$ cat config.mk
export PLATFORM = ihp-sg13g2
export DESIGN_NAME = vga_pmod_monitor
export DESIGN_NICKNAME = d
export VERILOG_FILES = /design/src/rtl/vga_pmod_monitor_pkg.sv /design/src/rtl/vga_pmod_monitor_sync_meas.sv /design/src/rtl/vga_pmod_monitor.sv
export SDC_FILE = /design/constraint.sdc
export NUM_CORES = 1
export LEC_CHECK = 0
export BUFFER_PORTS_ARGS = -buffer_cell sg13g2_buf_4
export CAP_MARGIN = 5
export CELL_PAD_IN_SITES_DETAIL_PLACEMENT = 1
export CELL_PAD_IN_SITES_GLOBAL_PLACEMENT = 1
export CORE_MARGIN = 20
export CORE_UTILIZATION = 52
export DETAILED_ROUTE_END_ITERATION = 7
export GPL_ROUTABILITY_DRIVEN = 0
export PLACE_DENSITY_LB_ADDON = 0.25
export SYNTH_ARGS = -nofsm -noshare
export SYNTH_HDL_FRONTEND = slang
export SYNTH_SLANG_ARGS = --single-unit
$ cat constraint.sdc
create_clock -name clk -period 2.3 [get_ports clk]
set_input_delay 0.46 -clock clk [delete_from_list [all_inputs] [get_ports clk]]
set_output_delay 0.46 -clock clk [all_outputs]
set_load 0.05 [all_outputs]
$ cat src/rtl/vga_pmod_monitor_pkg.sv
// Shared timing, PMOD bit map and FSM encodings
// for the TinyVGA receive-side monitor.
package vga_pmod_monitor_pkg;

  localparam int VGA_H_VIS   = 640;
  localparam int VGA_H_FP    = 16;
  localparam int VGA_H_SYNC  = 96;
  localparam int VGA_H_TOTAL = 800;
  localparam int VGA_V_VIS   = 480;
  localparam int VGA_V_FP    = 10;
  localparam int VGA_V_SYNC  = 2;
  localparam int VGA_V_TOTAL = 525;

  localparam int HSYNC_BIT = 7;
  localparam int B0_BIT    = 6;
  localparam int G0_BIT    = 5;
  localparam int R0_BIT    = 4;
  localparam int VSYNC_BIT = 3;
  localparam int B1_BIT    = 2;
  localparam int G1_BIT    = 1;
  localparam int R1_BIT    = 0;

  localparam logic [1:0] ST_SEARCH = 2'd0;
  localparam logic [1:0] ST_HLOCK  = 2'd1;
  localparam logic [1:0] ST_LOCKED = 2'd2;

  localparam int CW = 10;

  typedef struct packed {
    logic          valid;
    logic [CW-1:0] period;
    logic [CW-1:0] width;
  } meas_t;

  function automatic logic [5:0] pmod_rgb(
    input logic [7:0] b
  );
    return {b[R1_BIT], b[R0_BIT],
            b[G1_BIT], b[G0_BIT],
            b[B1_BIT], b[B0_BIT]};
  endfunction

endpackage

$ cat src/rtl/vga_pmod_monitor_sync_meas.sv
// Sync edge period/width meter. Counts ticks between
// falls and ticks spent low; both saturate at 1023.
module vga_pmod_monitor_sync_meas
  import vga_pmod_monitor_pkg::*;
(
  input  logic  clk,
  input  logic  rst,
  input  logic  tick,
  input  logic  fall,
  input  logic  low,
  output meas_t meas
);

  logic [CW-1:0] cnt;
  logic [CW-1:0] wcnt;
  logic          primed;

  function automatic logic [CW-1:0] sat_inc(
    input logic [CW-1:0] x
  );
    return (x == '1) ? x : x + CW'(1);
  endfunction

  // Report the previous cycle at each fall; the very
  // first fall only arms the meter (partial cycle).
  always_ff @(posedge clk) begin
    if (rst) begin
      cnt    <= '0;
      wcnt   <= '0;
      primed <= 1'b0;
      meas   <= '0;
    end else begin
      meas.valid <= fall & primed;
      if (fall) begin
        meas.period <= cnt;
        meas.width  <= wcnt;
        primed      <= 1'b1;
        cnt         <= tick ? CW'(1) : '0;
        wcnt        <= (tick & low) ? CW'(1) : '0;
      end else begin
        if (tick)
          cnt <= sat_inc(cnt);
        if (tick & low)
          wcnt <= sat_inc(wcnt);
      end
    end
  end

endmodule

$ cat src/rtl/vga_pmod_monitor.sv
// TinyVGA PMOD receive checker: sync lock, timing
// validation, pixel position recovery and frame checksum.
module vga_pmod_monitor
  import vga_pmod_monitor_pkg::*;
#(
  parameter int H_VIS   = VGA_H_VIS,
  parameter int H_FP    = VGA_H_FP,
  parameter int H_SYNC  = VGA_H_SYNC,
  parameter int H_TOTAL = VGA_H_TOTAL,
  parameter int V_VIS   = VGA_V_VIS,
  parameter int V_FP    = VGA_V_FP,
  parameter int V_SYNC  = VGA_V_SYNC,
  parameter int V_TOTAL = VGA_V_TOTAL
) (
  input  logic        clk,
  input  logic        rst,
  input  logic [7:0]  uo_in,
  input  logic        clr_err,
  output logic        locked,
  output logic        err_h,
  output logic        err_v,
  output logic        pix_valid,
  output logic [9:0]  pix_x,
  output logic [9:0]  pix_y,
  output logic [5:0]  pix_rgb,
  output logic        frame_done,
  output logic [15:0] frame_sum
);

  localparam logic [CW-1:0] H_LAST = CW'(H_TOTAL - 1);
  localparam logic [CW-1:0] H_LOAD = CW'(H_VIS + H_FP);
  localparam logic [CW-1:0] H_LEN  = CW'(H_TOTAL);
  localparam logic [CW-1:0] H_W    = CW'(H_SYNC);
  localparam logic [CW-1:0] H_END  = CW'(H_VIS);
  localparam logic [CW-1:0] V_LAST = CW'(V_TOTAL - 1);
  localparam logic [CW-1:0] V_LOAD = CW'(V_VIS + V_FP);
  localparam logic [CW-1:0] V_LEN  = CW'(V_TOTAL);
  localparam logic [CW-1:0] V_W    = CW'(V_SYNC);
  localparam logic [CW-1:0] V_END  = CW'(V_VIS);

  logic [7:0]    s1;
  logic [7:0]    s2;
  logic          hs_fall;
  logic          vs_fall;
  logic          vfall_d;
  logic [CW-1:0] h;
  logic [CW-1:0] v;
  meas_t         hmeas;
  meas_t         vmeas;
  logic          h_ok;
  logic          v_ok;
  logic          hgood;
  logic          hbad;
  logic          vgood;
  logic          vbad;
  logic [1:0]    state;
  logic [1:0]    state_n;
  logic          hgood1;
  logic          hgood1_n;
  logic          vseen;
  logic          vseen_n;
  logic          set_h;
  logic          set_v;
  logic          full;
  logic [15:0]   acc;

  assign hs_fall = s2[HSYNC_BIT] & ~s1[HSYNC_BIT];
  assign vs_fall = s2[VSYNC_BIT] & ~s1[VSYNC_BIT];

  vga_pmod_monitor_sync_meas u_hmeas (
    .clk  (clk),
    .rst  (rst),
    .tick (1'b1),
    .fall (hs_fall),
    .low  (~s1[HSYNC_BIT]),
    .meas (hmeas)
  );

  vga_pmod_monitor_sync_meas u_vmeas (
    .clk  (clk),
    .rst  (rst),
    .tick (hs_fall),
    .fall (vs_fall),
    .low  (~s1[VSYNC_BIT]),
    .meas (vmeas)
  );

  assign h_ok  = (hmeas.period == H_LEN) &&
                 (hmeas.width == H_W);
  assign v_ok  = (vmeas.period == V_LEN) &&
                 (vmeas.width == V_W);
  assign hgood = hmeas.valid & h_ok;
  assign hbad  = hmeas.valid & ~h_ok;
  assign vgood = vmeas.valid & v_ok;
  assign vbad  = vmeas.valid & ~v_ok;

  assign locked = (state == ST_LOCKED);

  // Input pipeline and position counters; h/v track
  // the sample held in s2.
  always_ff @(posedge clk) begin
    if (rst) begin
      s1      <= '0;
      s2      <= '0;
      vfall_d <= 1'b0;
      h       <= '0;
      v       <= '0;
    end else begin
      s1      <= uo_in;
      s2      <= s1;
      vfall_d <= vs_fall;
      if (hs_fall)
        h <= H_LOAD;
      else if (h == H_LAST)
        h <= '0;
      else
        h <= h + CW'(1);
      if (vs_fall)
        v <= V_LOAD;
      else if (hs_fall)
        v <= (v == V_LAST) ? '0 : v + CW'(1);
    end
  end

  // Lock FSM next state and error set requests.
  always_comb begin
    state_n  = state;
    hgood1_n = hgood1;
    vseen_n  = vseen;
    set_h    = 1'b0;
    set_v    = 1'b0;
    case (state)
      ST_SEARCH: begin
        if (hbad) begin
          hgood1_n = 1'b0;
        end else if (hgood) begin
          if (hgood1) begin
            state_n  = ST_HLOCK;
            hgood1_n = 1'b0;
            vseen_n  = 1'b0;
          end else begin
            hgood1_n = 1'b1;
          end
        end
      end
      ST_HLOCK: begin
        if (hbad) begin
          state_n  = ST_SEARCH;
          hgood1_n = 1'b0;
        end else if (vfall_d) begin
          if (vseen && vgood)
            state_n = ST_LOCKED;
          vseen_n = 1'b1;
        end
      end
      ST_LOCKED: begin
        set_h = hbad;
        set_v = vbad;
        if (hbad || vbad) begin
          state_n  = ST_SEARCH;
          hgood1_n = 1'b0;
        end
      end
      default: begin
        state_n  = ST_SEARCH;
        hgood1_n = 1'b0;
      end
    endcase
  end

  // FSM state and sticky errors (a set beats a clear).
  always_ff @(posedge clk) begin
    if (rst) begin
      state  <= ST_SEARCH;
      hgood1 <= 1'b0;
      vseen  <= 1'b0;
      err_h  <= 1'b0;
      err_v  <= 1'b0;
    end else begin
      state  <= state_n;
      hgood1 <= hgood1_n;
      vseen  <= vseen_n;
      if (set_h)
        err_h <= 1'b1;
      else if (clr_err)
        err_h <= 1'b0;
      if (set_v)
        err_v <= 1'b1;
      else if (clr_err)
        err_v <= 1'b0;
    end
  end

  // Registered pixel outputs, two samples behind uo_in.
  always_ff @(posedge clk) begin
    if (rst) begin
      pix_valid <= 1'b0;
      pix_x     <= '0;
      pix_y     <= '0;
      pix_rgb   <= '0;
    end else begin
      pix_valid <= locked && (h < H_END) && (v < V_END);
      pix_x     <= h;
      pix_y     <= v;
      pix_rgb   <= pmod_rgb(s2);
    end
  end

  // Frame checksum; a frame only reports its sum if
  // lock held from its opening vsync to its closing one.
  always_ff @(posedge clk) begin
    if (rst) begin
      acc        <= '0;
      full       <= 1'b0;
      frame_done <= 1'b0;
      frame_sum  <= '0;
    end else begin
      frame_done <= vfall_d;
      if (vfall_d) begin
        frame_sum <= (full && state_n == ST_LOCKED) ?
                     acc : '0;
        acc       <= '0;
      end else if (pix_valid) begin
        acc <= acc + {10'd0, pix_rgb};
      end
      if (state_n != ST_LOCKED)
        full <= 1'b0;
      else if (vfall_d)
        full <= 1'b1;
    end
  end

endmodule

# Yosys cells after proc, flatten, opt, wreduce, memory -nomap -nowiden

Cells that the tools add are included.

Add/sub/neg operators: 7
$mul: 0
Div/mod/pow operators: 0
$lt $le $gt $ge: 2
Eq/ne operators: 27
Shift operators: 0
Mux-type cells: 45
Bitwise gates (word level): 13
Reduce and logical (&&, ||, !) cells: 23

Operators with widths:

| cell                                                  | number |
|---|---|
| two-way mux 10 bit                                    | 12 |
| == test 10 bit, second input constant                 | 8 |
| adder 10 x 1 -> 10 bit, second input constant         | 6 |
| two-way mux 1 bit                                     | 20 |
| two-way mux 9 bit                                     | 2 |
| adder 16 x 6 -> 16 bit                                | 1 |
| two-way mux 16 bit                                    | 1 |
| two-way mux 2 bit                                     | 7 |
| inequality test 2 bit, second input constant          | 7 |
| inequality test 2 x 1 -> 1 bit, second input constant | 6 |
| == test 10 x 2 -> 1 bit, second input constant        | 1 |
| == test 10 x 7 -> 1 bit, second input constant        | 1 |
| < comparator 10 bit, second input constant            | 1 |
| < comparator 10 x 9 -> 1 bit, second input constant   | 1 |
| nonzero test 2 bit                                    | 5 |
| AND 1 bit                                             | 9 |
| OR reduction 2 bit                                    | 4 |
| logical AND 1 bit                                     | 6 |
| one-hot mux 2 bit (3 select lines)                    | 1 |
| AND reduction 2 bit                                   | 3 |
| AND reduction 6 bit                                   | 1 |
| == test 2 bit, second input constant                  | 2 |
| inverter 1 bit                                        | 4 |
| inequality test 3 bit, second input constant          | 1 |
| 7 further kinds                                       | 7 |

Register bits: 188
Latch bits: 0
RAM bits: 0
ROM bits: 0
Input port bits: 11
Output and inout bits: 47
Word-level logic and storage cells: 150
Memories: 0

# Logic depth before layout (Yosys ltp)

Gate-level depths: netlist of the first run.

Depth after elaboration: 11
Mapped depth: 8
Mapped depth without buffers: 6

# Hierarchy

Synthesis of the first run repeated with hierarchy kept, for this count alone.

Cells, all modules: 868
Area, all modules: 15420.4 µm²

By module, submodules not included:

| module                     | times used | cells an instance | area an instance (µm²) |
|---|---|---|---|
| vga_pmod_monitor           | 1          | 452               | 8369.7 |
| vga_pmod_monitor_sync_meas | 2          | 208               | 3525.3 |

# Least setup slack after synthesis of the first run

Ideal clock, no wire load.

Kind: reg2reg
From: reg pix_rgb[1]
To: reg acc[12]
Setup time: 125 ps
Data arrival time: 1261 ps
Path slack: 914 ps
Cell stages (with the launch flop): 8
Buffers on the path: 1
Period minus slack after synthesis: 1386 ps
Path through: dfrbpq_1 > a22oi_1 > o21ai_1 > and4_1 > o21ai_1 > buf_4 > or3_1 > a21oi_2

Longest elaborated chain between the ends: 1

RTL lines:

| item                     | line                    | text |
|---|---|---|
| start: declaration       | vga_pmod_monitor.sv:25  | `output logic [5:0] pix_rgb,` |
| start signal: assignment | vga_pmod_monitor.sv:205 | `pix_rgb <= pmod_rgb(s2);` |
| adder 16 x 6 -> 16 bit   | vga_pmod_monitor.sv:224 | `acc <= acc + {10'd0, pix_rgb};` |
| end signal: assignment   | vga_pmod_monitor.sv:224 |  |
| end: declaration         | vga_pmod_monitor.sv:65  | `logic [15:0] acc;` |

Every way passes these cells.
A chain may end at the register's enable or synchronous reset.

# Worst setup path after layout of the first run

From: reg u_hmeas.meas[11] in the netlist's numbering
To: reg frame_sum[0]

Longest elaborated chain between the ends: 10
Elaborated cells on any way between the ends: 14
Those cells by class: 2 x eq/ne; 6 x mux; 3 x bitwise; 3 x reduce/logical

RTL lines:

| item                                   | line                             | text |
|---|---|---|
| start: declaration                     | vga_pmod_monitor_sync_meas.sv:11 | `output meas_t meas` |
| == test 10 bit (*)                     | vga_pmod_monitor.sv:88           | `assign h_ok = (hmeas.period == H_LEN) &&` |
| logical AND 1 bit (*)                  | vga_pmod_monitor.sv:88           |  |
| inverter 1 bit                         | vga_pmod_monitor.sv:93           | `assign hbad = hmeas.valid & ~h_ok;` |
| AND 1 bit                              | vga_pmod_monitor.sv:93           |  |
| logical OR 1 bit                       | vga_pmod_monitor.sv:159          | `if (hbad \|\| vbad) begin` |
| two-way mux 2 bit                      | vga_pmod_monitor.sv:159          |  |
| one-hot mux 2 bit (3 select lines) (*) | vga_pmod_monitor.sv:132          | `case (state)` |
| == test 2 bit (*)                      | vga_pmod_monitor.sv:220          | `frame_sum <= (full && state_n == ST_LOCKED) ?` |
| logical AND 1 bit (*)                  | vga_pmod_monitor.sv:220          |  |
| two-way mux 16 bit (*)                 | vga_pmod_monitor.sv:220          |  |
| end signal: assignment                 | vga_pmod_monitor.sv:220          |  |
| end: declaration                       | vga_pmod_monitor.sv:27           | `output logic [15:0] frame_sum` |

Every way passes the cells marked *; elsewhere a longest branch is shown, timed or not.

==> run summary, run 1 <==
Die Wd -> 213 um
Hold buffer count at cts -> 0
PostCTS Resize Cnt -> 0
Worst-Margin Slew -> 0.330 ns
Fin crit share -> 73.7%
Pwr/cell area -> 405 nW/um^2
Final Hold Vio Count -> 0
Vias per cell -> 5.52
Crit path max-delay family -> simple AND/OR/NAND/NOR gates
Final wirelength -> 27.4 mm
Worst path cell trace -> or4_1 -> nor4_2 -> nand4_1 -> nand2_1 -> buf_1 -> buf_1 -> nand4_1 -> o21ai_1
Post CTS Setup Buffer Count -> 0
Design Power -> 7.78 mW
CP max stage cell -> or4_1
Crit-path max FO -> 8
Worst-Skew Late Latency -> 0.38 ns
Most common cell in the synthesized netlist -> dfrbpq_1
Ys flop type -> dfrbpq_1
Area contributors post-synth -> dfrbpq_1 59%, nand2_1 6.0%, a21oi_1 4.8%, nor2_1 3.5%, nor2b_1 3.0%
Tap cells -> 0
Clock buffer depth -> 3
WP buf/inv -> 2
Cts bufs inserted -> 49
Failing checks -> fanout limit
Diodes inserted -> 0
Top cell type's share of synthesized area -> 59.0%
Period minus WS final -> 1.70 ns
Leak -> 614 nW
Netlist cell types -> 35
Mux cell area share after synthesis -> 0.349%
Final ANT Viol Nets -> 0
Total clock sinks -> 188
Post-Syn Area per Cell -> 17.6 sq um
Max-Cap Viols -> 0
Drt pass-1 iters -> 4
# IOs -> 58
Worst Hold Class -> in2reg
Critical Setup Path Class -> reg2reg
Die area -> 45500 sq um
Cells after Synth -> 885
Total number of vias -> 6502
Setup-failing EPs final -> 0
Max VDD drop -> 8290 uV
Yosys warns -> 1
First-pass GRT wire length -> 44.6 mm
Largest family of logic cells by synthesized area -> simple AND/OR/NAND/NOR gates
Status -> finished with violations
Drt first-iter violations -> 276
DP Wirelength -> 19.9 mm
CP Capture Type -> flop
CP Launch Type -> flop
Pins Over Slew Limit -> 0
Initial antenna violation count -> 0
CTS root buf -> buf_8
Compound-Gate Fraction of Synth Area -> 9.02%
Die H -> 213 um
Synth Cell Area -> 15600 sq um
Core area -> 29400 sq um
Skew final -> 0.0120 ns
Max-fanout violation count -> 1
Vias in the first global route -> 6939
Fraction of layout cells with a size suffix above 1 -> 10.1%
Setup TNS -> 0 ns
GRT Overall Usage -> 8.31%
# rows -> 45
# nets final -> 1187
Biggest area consumer among synthesized cells -> dfrbpq_1
DRC viols -> 0
Sequential share of the synthesized area -> 59.0%
Initial core utilization -> 53.1%
TritonCTS clock tree -> done
Fmax -> 590 MHz
Synth cell count leaders -> 188 x dfrbpq_1, 130 x nand2_1, 82 x a21oi_1, 76 x nor2_1, 52 x nor2b_1
CP required -> 2.54 ns
XOR/XNOR share of the synthesized area -> 4.19%
Routed len/inst -> 23.3 um
Post-Layout Cell Count -> 1178
Slew headroom -> 86.8%
Post-synthesis simple-gate area fraction -> 22.8%
Buffers on Ports -> 57
Number of synthesized register bits -> 188
Worst path arrival time -> 1.94 ns
Grt ovf -> 0
RSZ-0062 raised after global routing -> false
Largest stage delay, worst path -> 0.21 ns
Post-Place Cells -> 1125
Htree depth -> 5
Largest net degree at the start of global routing -> 17
Reg clk slew, reported paths -> 0.03 ns
Area growth, synth to finish -> 23.0%
placed cells by master (no fill, tap or decap), types with 2 or more instances in the layout:
| cell | instances |
|---|---|
| nand2b_1 | 16 |
| nand3b_1 | 2 |
| nor3_1 | 17 |
| mux2_1 | 3 |
| or4_1 | 2 |
| nand2_1 | 130 |
| buf_1 | 55 |
| buf_4 | 57 |
| xor2_1 | 22 |
| inv_1 | 40 |
| xnor2_1 | 23 |
| nand3_1 | 27 |
| a21oi_1 | 82 |
| nand4_1 | 28 |
| nor2b_1 | 52 |
| and2_1 | 13 |
| tiehi | 188 |
| dfrbpq_1 | 188 |
| buf_16 | 16 |
| nor4_1 | 11 |
| nor4_2 | 4 |
| nor3_2 | 2 |
| or2_1 | 3 |
| and3_1 | 4 |
| nor2_1 | 76 |
| and4_1 | 9 |
| a21oi_2 | 5 |
| a221oi_1 | 4 |
| o21ai_1 | 46 |
| a21o_1 | 4 |
| a22oi_1 | 6 |
| buf_8 | 33 |
| or3_1 | 8 |
routing by layer:
metal	vias to the layer above	routed length, um	track usage (%)
Metal5	-	0	0
Metal4	0	451	0.0294
Metal3	75	10500	11.5
Metal2	2915	16400	23.0
Metal1	3512	-	-
sequential cells by signal, indices dropped and copies added, names as in the netlist, 16 cells and up:
name	flops
u_vmeas.meas	21
frame_sum	16
acc	16
u_hmeas.meas	21
logic make-up after synthesis:
group / Yosys count
xor+xnor: 45
compound gates: 147
simple gates: 406
mux: 3
buf+inv: 95
flops: 188
other cells: 1
worst register-to-register path: stages, from the launching register on:
cell and delay, ns:
dfrbpq_1 0.17, or4_1 0.21, nor4_2 0.12, nand4_1 0.20, nand2_1 0.19, buf_1 0.20, buf_1 0.20, nand4_1 0.16
o21ai_1 0.11
stage by stage:
| step | util [%] | worst slack [ns] | area, sq um | hold WS (ns) |
|---|---|---|---|---|
| after floorplan | - | 0.914 | 17000 | 0.246 |
| after global placement | 60.1 | 0.676 | 17700 | 0.248 |
| after detailed placement | 60.1 | 0.603 | 17700 | 0.250 |
| after CTS | 65.3 | 0.579 | 19200 | 0.215 |
| after global routing | 65.3 | 0.379 | 19200 | 0.194 |
| final | 65.3 | 0.604 | 19200 | 0.234 |
path summary, 6_finish.rpt:
kind | slack (ns) | cells past startpoint | start | to
hold / removal | 0.23 | 2 | uo_in[4] | s1[4]
setup reg to reg | 0.60 | 8 | u_hmeas.meas[11] | frame_sum[0]
hold reg to reg | 0.25 | 1 | s1[5] | s2[5]
setup / recovery | 0.60 | 8 | u_hmeas.meas[11] | frame_sum[0]
report_power, final:
part / internal, mW / total (mW) / switching (mW)
registers: 4.49 / 4.51 / 0.0274
clock network: 2.07 / 3.07 / 0.997
logic: 0.0640 / 0.204 / 0.140
cell type report:
| cell class | instances | area (sq um) |
|---|---|---|
| Clock inverter | 4 | 21.8 |
| Sequential cell | 188 | 9210 |
| Clock buffer | 49 | 1500 |
| Multi-Input combinational cell | 601 | 5680 |
| Timing Repair Buffer | 112 | 1230 |
| Inverter | 36 | 196 |
| Fill cell | 1887 | 10200 |
| Tie cell | 188 | 1360 |
No activity file was read; power rests on OpenSTA's default activity.
==> run 2: changes to the inputs <==
--- a/config.mk
+++ b/config.mk
@@ -5,12 +5,13 @@
 export SDC_FILE = /design/constraint.sdc
 export NUM_CORES = 1
 export LEC_CHECK = 0
+export ABC_AREA = 1
 export BUFFER_PORTS_ARGS = -buffer_cell sg13g2_buf_4
 export CAP_MARGIN = 5
 export CELL_PAD_IN_SITES_DETAIL_PLACEMENT = 1
 export CELL_PAD_IN_SITES_GLOBAL_PLACEMENT = 1
 export CORE_MARGIN = 20
-export CORE_UTILIZATION = 52
+export CORE_UTILIZATION = 43
 export DETAILED_ROUTE_END_ITERATION = 7
 export GPL_ROUTABILITY_DRIVEN = 0
 export PLACE_DENSITY_LB_ADDON = 0.25
==> constraint.sdc (replaced) <==
create_clock -name clk -period 1.4 [get_ports clk]
set_input_delay 0.28 -clock clk [delete_from_list [all_inputs] [get_ports clk]]
set_output_delay 0.28 -clock clk [all_outputs]
set_load 0.05 [all_outputs]
==> run 2 against run 1 <==
The flow finishes with violations (fanout limit, setup timing); final cell count increased by 8.8%; count of clock-buffer cells in the layout did not move; synthesized area fell by 4.0%; via count fell by 1.0%; sequential cell count unchanged; worst setup slack got worse by 0.61 ns; global-route usage down 1.1 points; hold slack got worse by 0.17 ns; cell area up 1.9%; synthesized cell count up 1.4%; maximum frequency is 21% higher; sequential power up 64%; largest cell class unchanged.
==> run summary, run 2 <==
CP Launch Type -> flop
Worst path arrival time -> 1.65 ns
Commonest non-fill, non-tap cells in the layout -> 188 x tiehi, 182 x dfrbpq_1, 133 x nand2_1, 114 x inv_1, 98 x buf_1
Failing checks -> fanout limit, setup timing
R2r worst-path depth -> 11
Grt ovf -> 0
Final wirelength -> 28.1 mm
Area growth, synth to finish -> 30.7%
CTS root buf -> buf_8
Post-Syn Area per Cell -> 16.7 sq um
Routed wl Metal4 -> 289 um
Worst-Skew Late Latency -> 0.37 ns
Pwr/cell area -> 655 nW/um^2
Ys flop type -> dfrbpq_1
Most common cell in the synthesized netlist -> dfrbpq_1
Crit Reg-Reg Endpoint -> frame_sum[10]
Fin crit share -> 100%
Largest stage delay, worst path -> 0.19 ns
Fin util -> 57.9%
Crit-path max FO -> 8
Initial core utilization -> 44.3%
Dpl ws -> -0.0357 ns
Setup TNS -> -0.00207 ns
R2R setup slack -> -0.002 ns
Slew headroom -> 85.4%
Core area -> 33800 sq um
Diodes inserted -> 0
Crit path launch -> u_hmeas.meas[8]
Largest net degree at the start of global routing -> 17
Max VDD drop -> 18600 uV
Fmax -> 713 MHz
Die H -> 227 um
Crit-path most repeated cell -> nand3_1
Number of synthesized register bits -> 188
DRC viols -> 0
Drt pass-1 iters -> 4
Final worst setup slack -> -0.00207 ns
Routed length on Metal3 -> 11.2 mm
# nets final -> 1291
Skew final -> 0.00538 ns
WL Metal2 -> 16.6 mm
Critical Setup Path Class -> reg2reg
TritonCTS clock tree -> done
R2R Path Start -> u_hmeas.meas[8]
Final Hold Vio Count -> 0
Combinational fraction of design power -> 2.7%
Biggest regs -> u_hmeas.meas (21), u_vmeas.meas (21)
Cell Area, Placed -> 17400 sq um
Routed len/inst -> 21.9 um
Tap cells -> 0
CP Capture Type -> flop
Switching Share -> 15.2%
# rows -> 48
Worst Hold Class -> in2reg
Sequential share of the synthesized area -> 61.5%
CP Capture Point -> frame_sum[10]
# IOs -> 58
Initial antenna violation count -> 0
Reg clk slew, reported paths -> 0.03 ns
RSZ-0062 raised after global routing -> true
Fraction of layout cells with a size suffix above 1 -> 16.2%
Drt first-iter violations -> 209
Top cell type's share of synthesized area -> 61.5%
Max-fanout violation count -> 1
Die Wd -> 227 um
Total clock sinks -> 188
CP max stage cell -> dfrbpq_2
Max-Cap Viols -> 0
Total number of vias -> 6435
Netlist cell types -> 29
Worst path cell trace -> nor2_2 -> nand3_1 -> nor3_1 -> nand3_1 -> nand2b_2 -> nand2_2 -> nand3_1 -> nand2_2 -> buf_8 -> nand3_1 -> nand2_1
Clock buffer depth -> 3
Die area -> 51400 sq um
Filler cells -> 2283
Commonest non-fill, non-tap cell in the layout -> tiehi
Hold buffer count at cts -> 0
GRT Overall Usage -> 7.24%
Pins Over Slew Limit -> 0
Synth Cell Area -> 15000 sq um
Area contributors post-synth -> dfrbpq_1 61%, nand2_1 7.0%, nor2_1 4.7%, inv_1 4.0%, o21ai_1 3.7%
Clock power share -> 39.5%
Status -> finished with violations
Worst-Margin Slew -> 0.365 ns
Leak -> 861 nW
Setup-failing EPs final -> 1
Cts bufs inserted -> 49
Biggest area consumer among synthesized cells -> dfrbpq_1
Vias in the first global route -> 6839
Net Switching -> 1.94 mW
First-pass GRT wire length -> 44.0 mm
CP required -> 1.65 ns
Cells after Synth -> 897
DP Wirelength -> 20.4 mm
Vias per cell -> 5.02
Synth cell count leaders -> 188 x dfrbpq_1, 145 x nand2_1, 111 x inv_1, 98 x nor2_1, 61 x o21ai_1
Htree depth -> 5
Yosys warns -> 1
Period minus WS final -> 1.40 ns
Internal power -> 10.9 mW
Buffers on Ports -> 57
Flop pwr share -> 57.7%
Final ANT Viol Nets -> 0
Cell area after layout -> 19600 sq um
run 2: power groups by stage:
stage	Sequential, mW	Combinational, mW	Clock (mW)
6_report	7.40	0.351	5.07
5_1_grt	7.40	0.398	5.38
4_1_cts	7.40	0.332	5.15
3_5_place_dp	7.46	0.328	0
3_3_place_gp	7.46	0.322	0
2_1_floorplan	7.48	0.191	0
run 2: layout make-up:
cell class	instances	area [sq um]	share of cell area, %
sequential	188	9220	47.1
clock inverter	4	21.8	0.111
tie	188	1360	6.97
inverter	118	664	3.39
timing repair buffer	173	1750	8.95
multi-input combinational	562	5050	25.8
clock buffer	49	1500	7.69
run 2: stage by stage:
step / hold WS [ns] / cells / total power [mW]
after floorplan: 0.246 / 1084 / 7.67
after global placement: 0.247 / 1175 / 7.78
after detailed placement: 0.251 / 1175 / 7.79
after CTS: 0.0282 / 1236 / 12.9
after global routing: 0.0205 / 1282 / 13.2
final: 0.0592 / 1282 / 12.8
run 2: logic make-up (layout without fill, tap and decap cells):
group	Yosys count	count (layout)	synth area share [%]
XOR/XNOR	15	15	1.45
buffers and inverters	146	344	5.89
other	1	188	0.0484
AO/OA/AOI/OAI	119	119	7.27
flip-flops	188	188	61.5
AND/OR/NAND/NOR	428	428	23.9
run 2: how the worst min path moves through the flow:
stage,cells past startpoint,slack (ns),from,endpoint
global placement,1,0.25,s1[1],s2[1]
finish,2,0.06,uo_in[6],s1[6]
global route,2,0.02,uo_in[6],s1[6]
floorplan,1,0.25,s2[6],pix_rgb[0]
detailed placement,1,0.25,s1[5],s2[5]
CTS,2,0.03,uo_in[6],s1[6]
run 2: timing repair:
| item | CTS | global route |
|---|---|---|
| hold endpoints to repair | 0 | 0 |
| resized for setup | 5 | 41 |
| endpoints found under the setup margin | 15 | 67 |
| setup buffers | 8 | 48 |
| cloned | 0 | 0 |
| pin swaps | 3 | 27 |
run 2: metal layers:
| layer | part of all wire [%] | vias up | track usage, % |
|---|---|---|---|
| Metal1 | - | 3597 | - |
| Metal2 | 59 | 2809 | 19.2 |
| Metal3 | 40 | 29 | 10.6 |
| Metal4 | 1.0 | 0 | 0.103 |
| Metal5 | 0 | - | 0 |
run 2: worst max-delay path: cells and delay by family, from the launching register on:
| kind | cells | cell delay [ns] |
|---|---|---|
| buf+inv | 1 | 0.11 |
| flops | 1 | 0.19 |
| simple gates | 10 | 0.97 |
==> run 3: changes to the inputs <==
--- a/config.mk
+++ b/config.mk
@@ -10,11 +10,13 @@
 export CAP_MARGIN = 5
 export CELL_PAD_IN_SITES_DETAIL_PLACEMENT = 1
 export CELL_PAD_IN_SITES_GLOBAL_PLACEMENT = 1
+export CORE_ASPECT_RATIO = 0.9
 export CORE_MARGIN = 20
 export CORE_UTILIZATION = 43
 export DETAILED_ROUTE_END_ITERATION = 7
 export GPL_ROUTABILITY_DRIVEN = 0
 export PLACE_DENSITY_LB_ADDON = 0.25
+export SETUP_SLACK_MARGIN = 0.1
 export SYNTH_ARGS = -nofsm -noshare
 export SYNTH_HDL_FRONTEND = slang
 export SYNTH_SLANG_ARGS = --single-unit
==> run 3 against run 2 <==
The run still ends with fanout limit, setup timing unresolved; clock skew increased by 0.0018 ns; sequential cell count unchanged; die area about the same; total power increased by 0.30%; sequential share of layout area decreased by 1.5 points; non-clock buffer count increased by 45; clock power about the same; combinational power increased by 8.5%; critical path type unchanged; largest cell class unchanged.
==> run summary, run 3 (synthesized netlist as in run 2, its figures left out) <==
Core area -> 34100 sq um
Largest net degree at the start of global routing -> 17
CTS root buf -> buf_8
Cts bufs inserted -> 49
Fraction of layout cells with a size suffix above 1 -> 22.9%
Leak -> 845 nW
Crit-path max FO -> 4
Period minus WS final -> 1.44 ns
Max VDD drop -> 27100 uV
GRT Overall Usage -> 7.35%
R2R setup slack -> -0.04 ns
Final ANT Viol Nets -> 0
DP Wirelength -> 20.7 mm
Fin crit share -> 103%
Status -> finished with violations
Final Hold Vio Count -> 0
Total clock sinks -> 188
Fmax -> 697 MHz
R2r worst-path depth -> 15
DRC viols -> 0
Worst Hold Class -> in2reg
Biggest regs -> u_hmeas.meas (21), u_vmeas.meas (21)
Max-Cap Viols -> 0
Worst-Margin Slew -> 0.371 ns
Drt first-iter violations -> 270
Slew headroom -> 85.2%
# IOs -> 58
Skew final -> 0.00719 ns
Die area -> 51400 sq um
Worst-Skew Late Latency -> 0.37 ns
Failing checks -> fanout limit, setup timing
Diodes inserted -> 0
Cell Area, Placed -> 17400 sq um
Setup-failing EPs final -> 3
CP Capture Type -> flop
Critical Setup Path Class -> reg2reg
Minimum hold slack -> 0.0671 ns
Initial core utilization -> 43.9%
Max-fanout violation count -> 1
Pwr/cell area -> 634 nW/um^2
Design Power -> 12.9 mW
First-pass GRT wire length -> 45.1 mm
Final worst setup slack -> -0.0352 ns
Vias in the first global route -> 6971
Htree depth -> 5
R2R Path Start -> s1[7]
Tap cells -> 0
Dpl ws -> -0.0665 ns
Crit path launch -> s1[7]
Grt ovf -> 0
Initial antenna violation count -> 0
Hold buffer count at cts -> 0
CP required -> 1.64 ns
CP Launch Type -> flop
Crit Reg-Reg Endpoint -> v[8]
Area growth, synth to finish -> 35.4%
Total number of vias -> 6662
Buffers on Ports -> 57
Drt pass-1 iters -> 5
Die H -> 217 um
Vias per cell -> 5.02
Die Wd -> 237 um
# rows -> 46
Routed len/inst -> 22.7 um
RSZ-0062 raised after global routing -> true
Worst path arrival time -> 1.68 ns
Fin util -> 59.4%
Pins Over Slew Limit -> 0
Reg clk slew, reported paths -> 0.03 ns
TritonCTS clock tree -> done
Clock buffer depth -> 3
Final wirelength -> 30.1 mm
Cell area after layout -> 20300 sq um
CP Capture Point -> v[8]
# nets final -> 1336
Commonest non-fill, non-tap cell in the layout -> tiehi
Commonest non-fill, non-tap cells in the layout -> 188 x tiehi, 170 x dfrbpq_1, 131 x buf_1, 118 x nand2_1, 101 x inv_1
-- run 3: worst min-delay path by stage --
stage                        start          to  slack, ns  depth (start not counted)
after floorplan              s2[6]  pix_rgb[0]       0.25                          1
after global placement       s1[4]       s2[4]       0.25                          1
after detailed placement     s2[4]  pix_rgb[4]       0.25                          1
after CTS                 uo_in[2]       s1[2]       0.04                          2
after global routing      uo_in[6]       s1[6]       0.04                          2
final                     uo_in[7]       s1[7]       0.07                          2
-- run 3: cell type report --
| type | count | area, sq um |
|---|---|---|
| multi-input combinational | 562 | 5330 |
| sequential | 188 | 9240 |
| inverter | 118 | 691 |
| clock inverter | 4 | 21.8 |
| clock buffer | 49 | 1500 |
| fill | 2268 | 13900 |
| tie | 188 | 1360 |
| timing repair buffer | 218 | 2130 |
-- run 3: timing repair --
item,CTS,global route
cloned,0,0
pin swaps,15,59
setup buffers,33,66
resized for setup,20,125
setup endpoints to repair,53,98
-- run 3: routing by layer --
| layer | vias to the layer above | track usage (%) | wire length [um] |
|---|---|---|---|
| Metal5 | - | 0 | 0 |
| Metal4 | 0 | 0 | 244 |
| Metal3 | 53 | 11.0 | 11600 |
| Metal2 | 2929 | 19.2 | 18200 |
| Metal1 | 3680 | - | - |
-- run 3: worst max-delay path, cell delays in order, from the launching register on --
cell      delay (ns)
dfrbpq_2        0.19
inv_4           0.03
nand2_2         0.06
nor3_2          0.12
buf_2           0.11
nand2_2         0.05
inv_2           0.04
nand2_2         0.07
nor2_2          0.08
inv_2           0.05
nor2_2          0.06
inv_2           0.04
nor2_2          0.10
nand3_1         0.17
nand2_1         0.07
o21ai_1         0.06
-- run 3: per-stage QoR --
step | setup TNS, ns | instances
4_1_cts | 0 | 1261
2_1_floorplan | 0 | 1084
6_report | -0.0807 | 1327
3_3_place_gp | -0.000420 | 1175
5_1_grt | -1.65 | 1327
3_5_place_dp | -0.372 | 1175
-- run 3: power breakdown --
group	switching (mW)	internal, mW
combinational	0.263	0.118
sequential	0.0317	7.38
clock	1.67	3.40
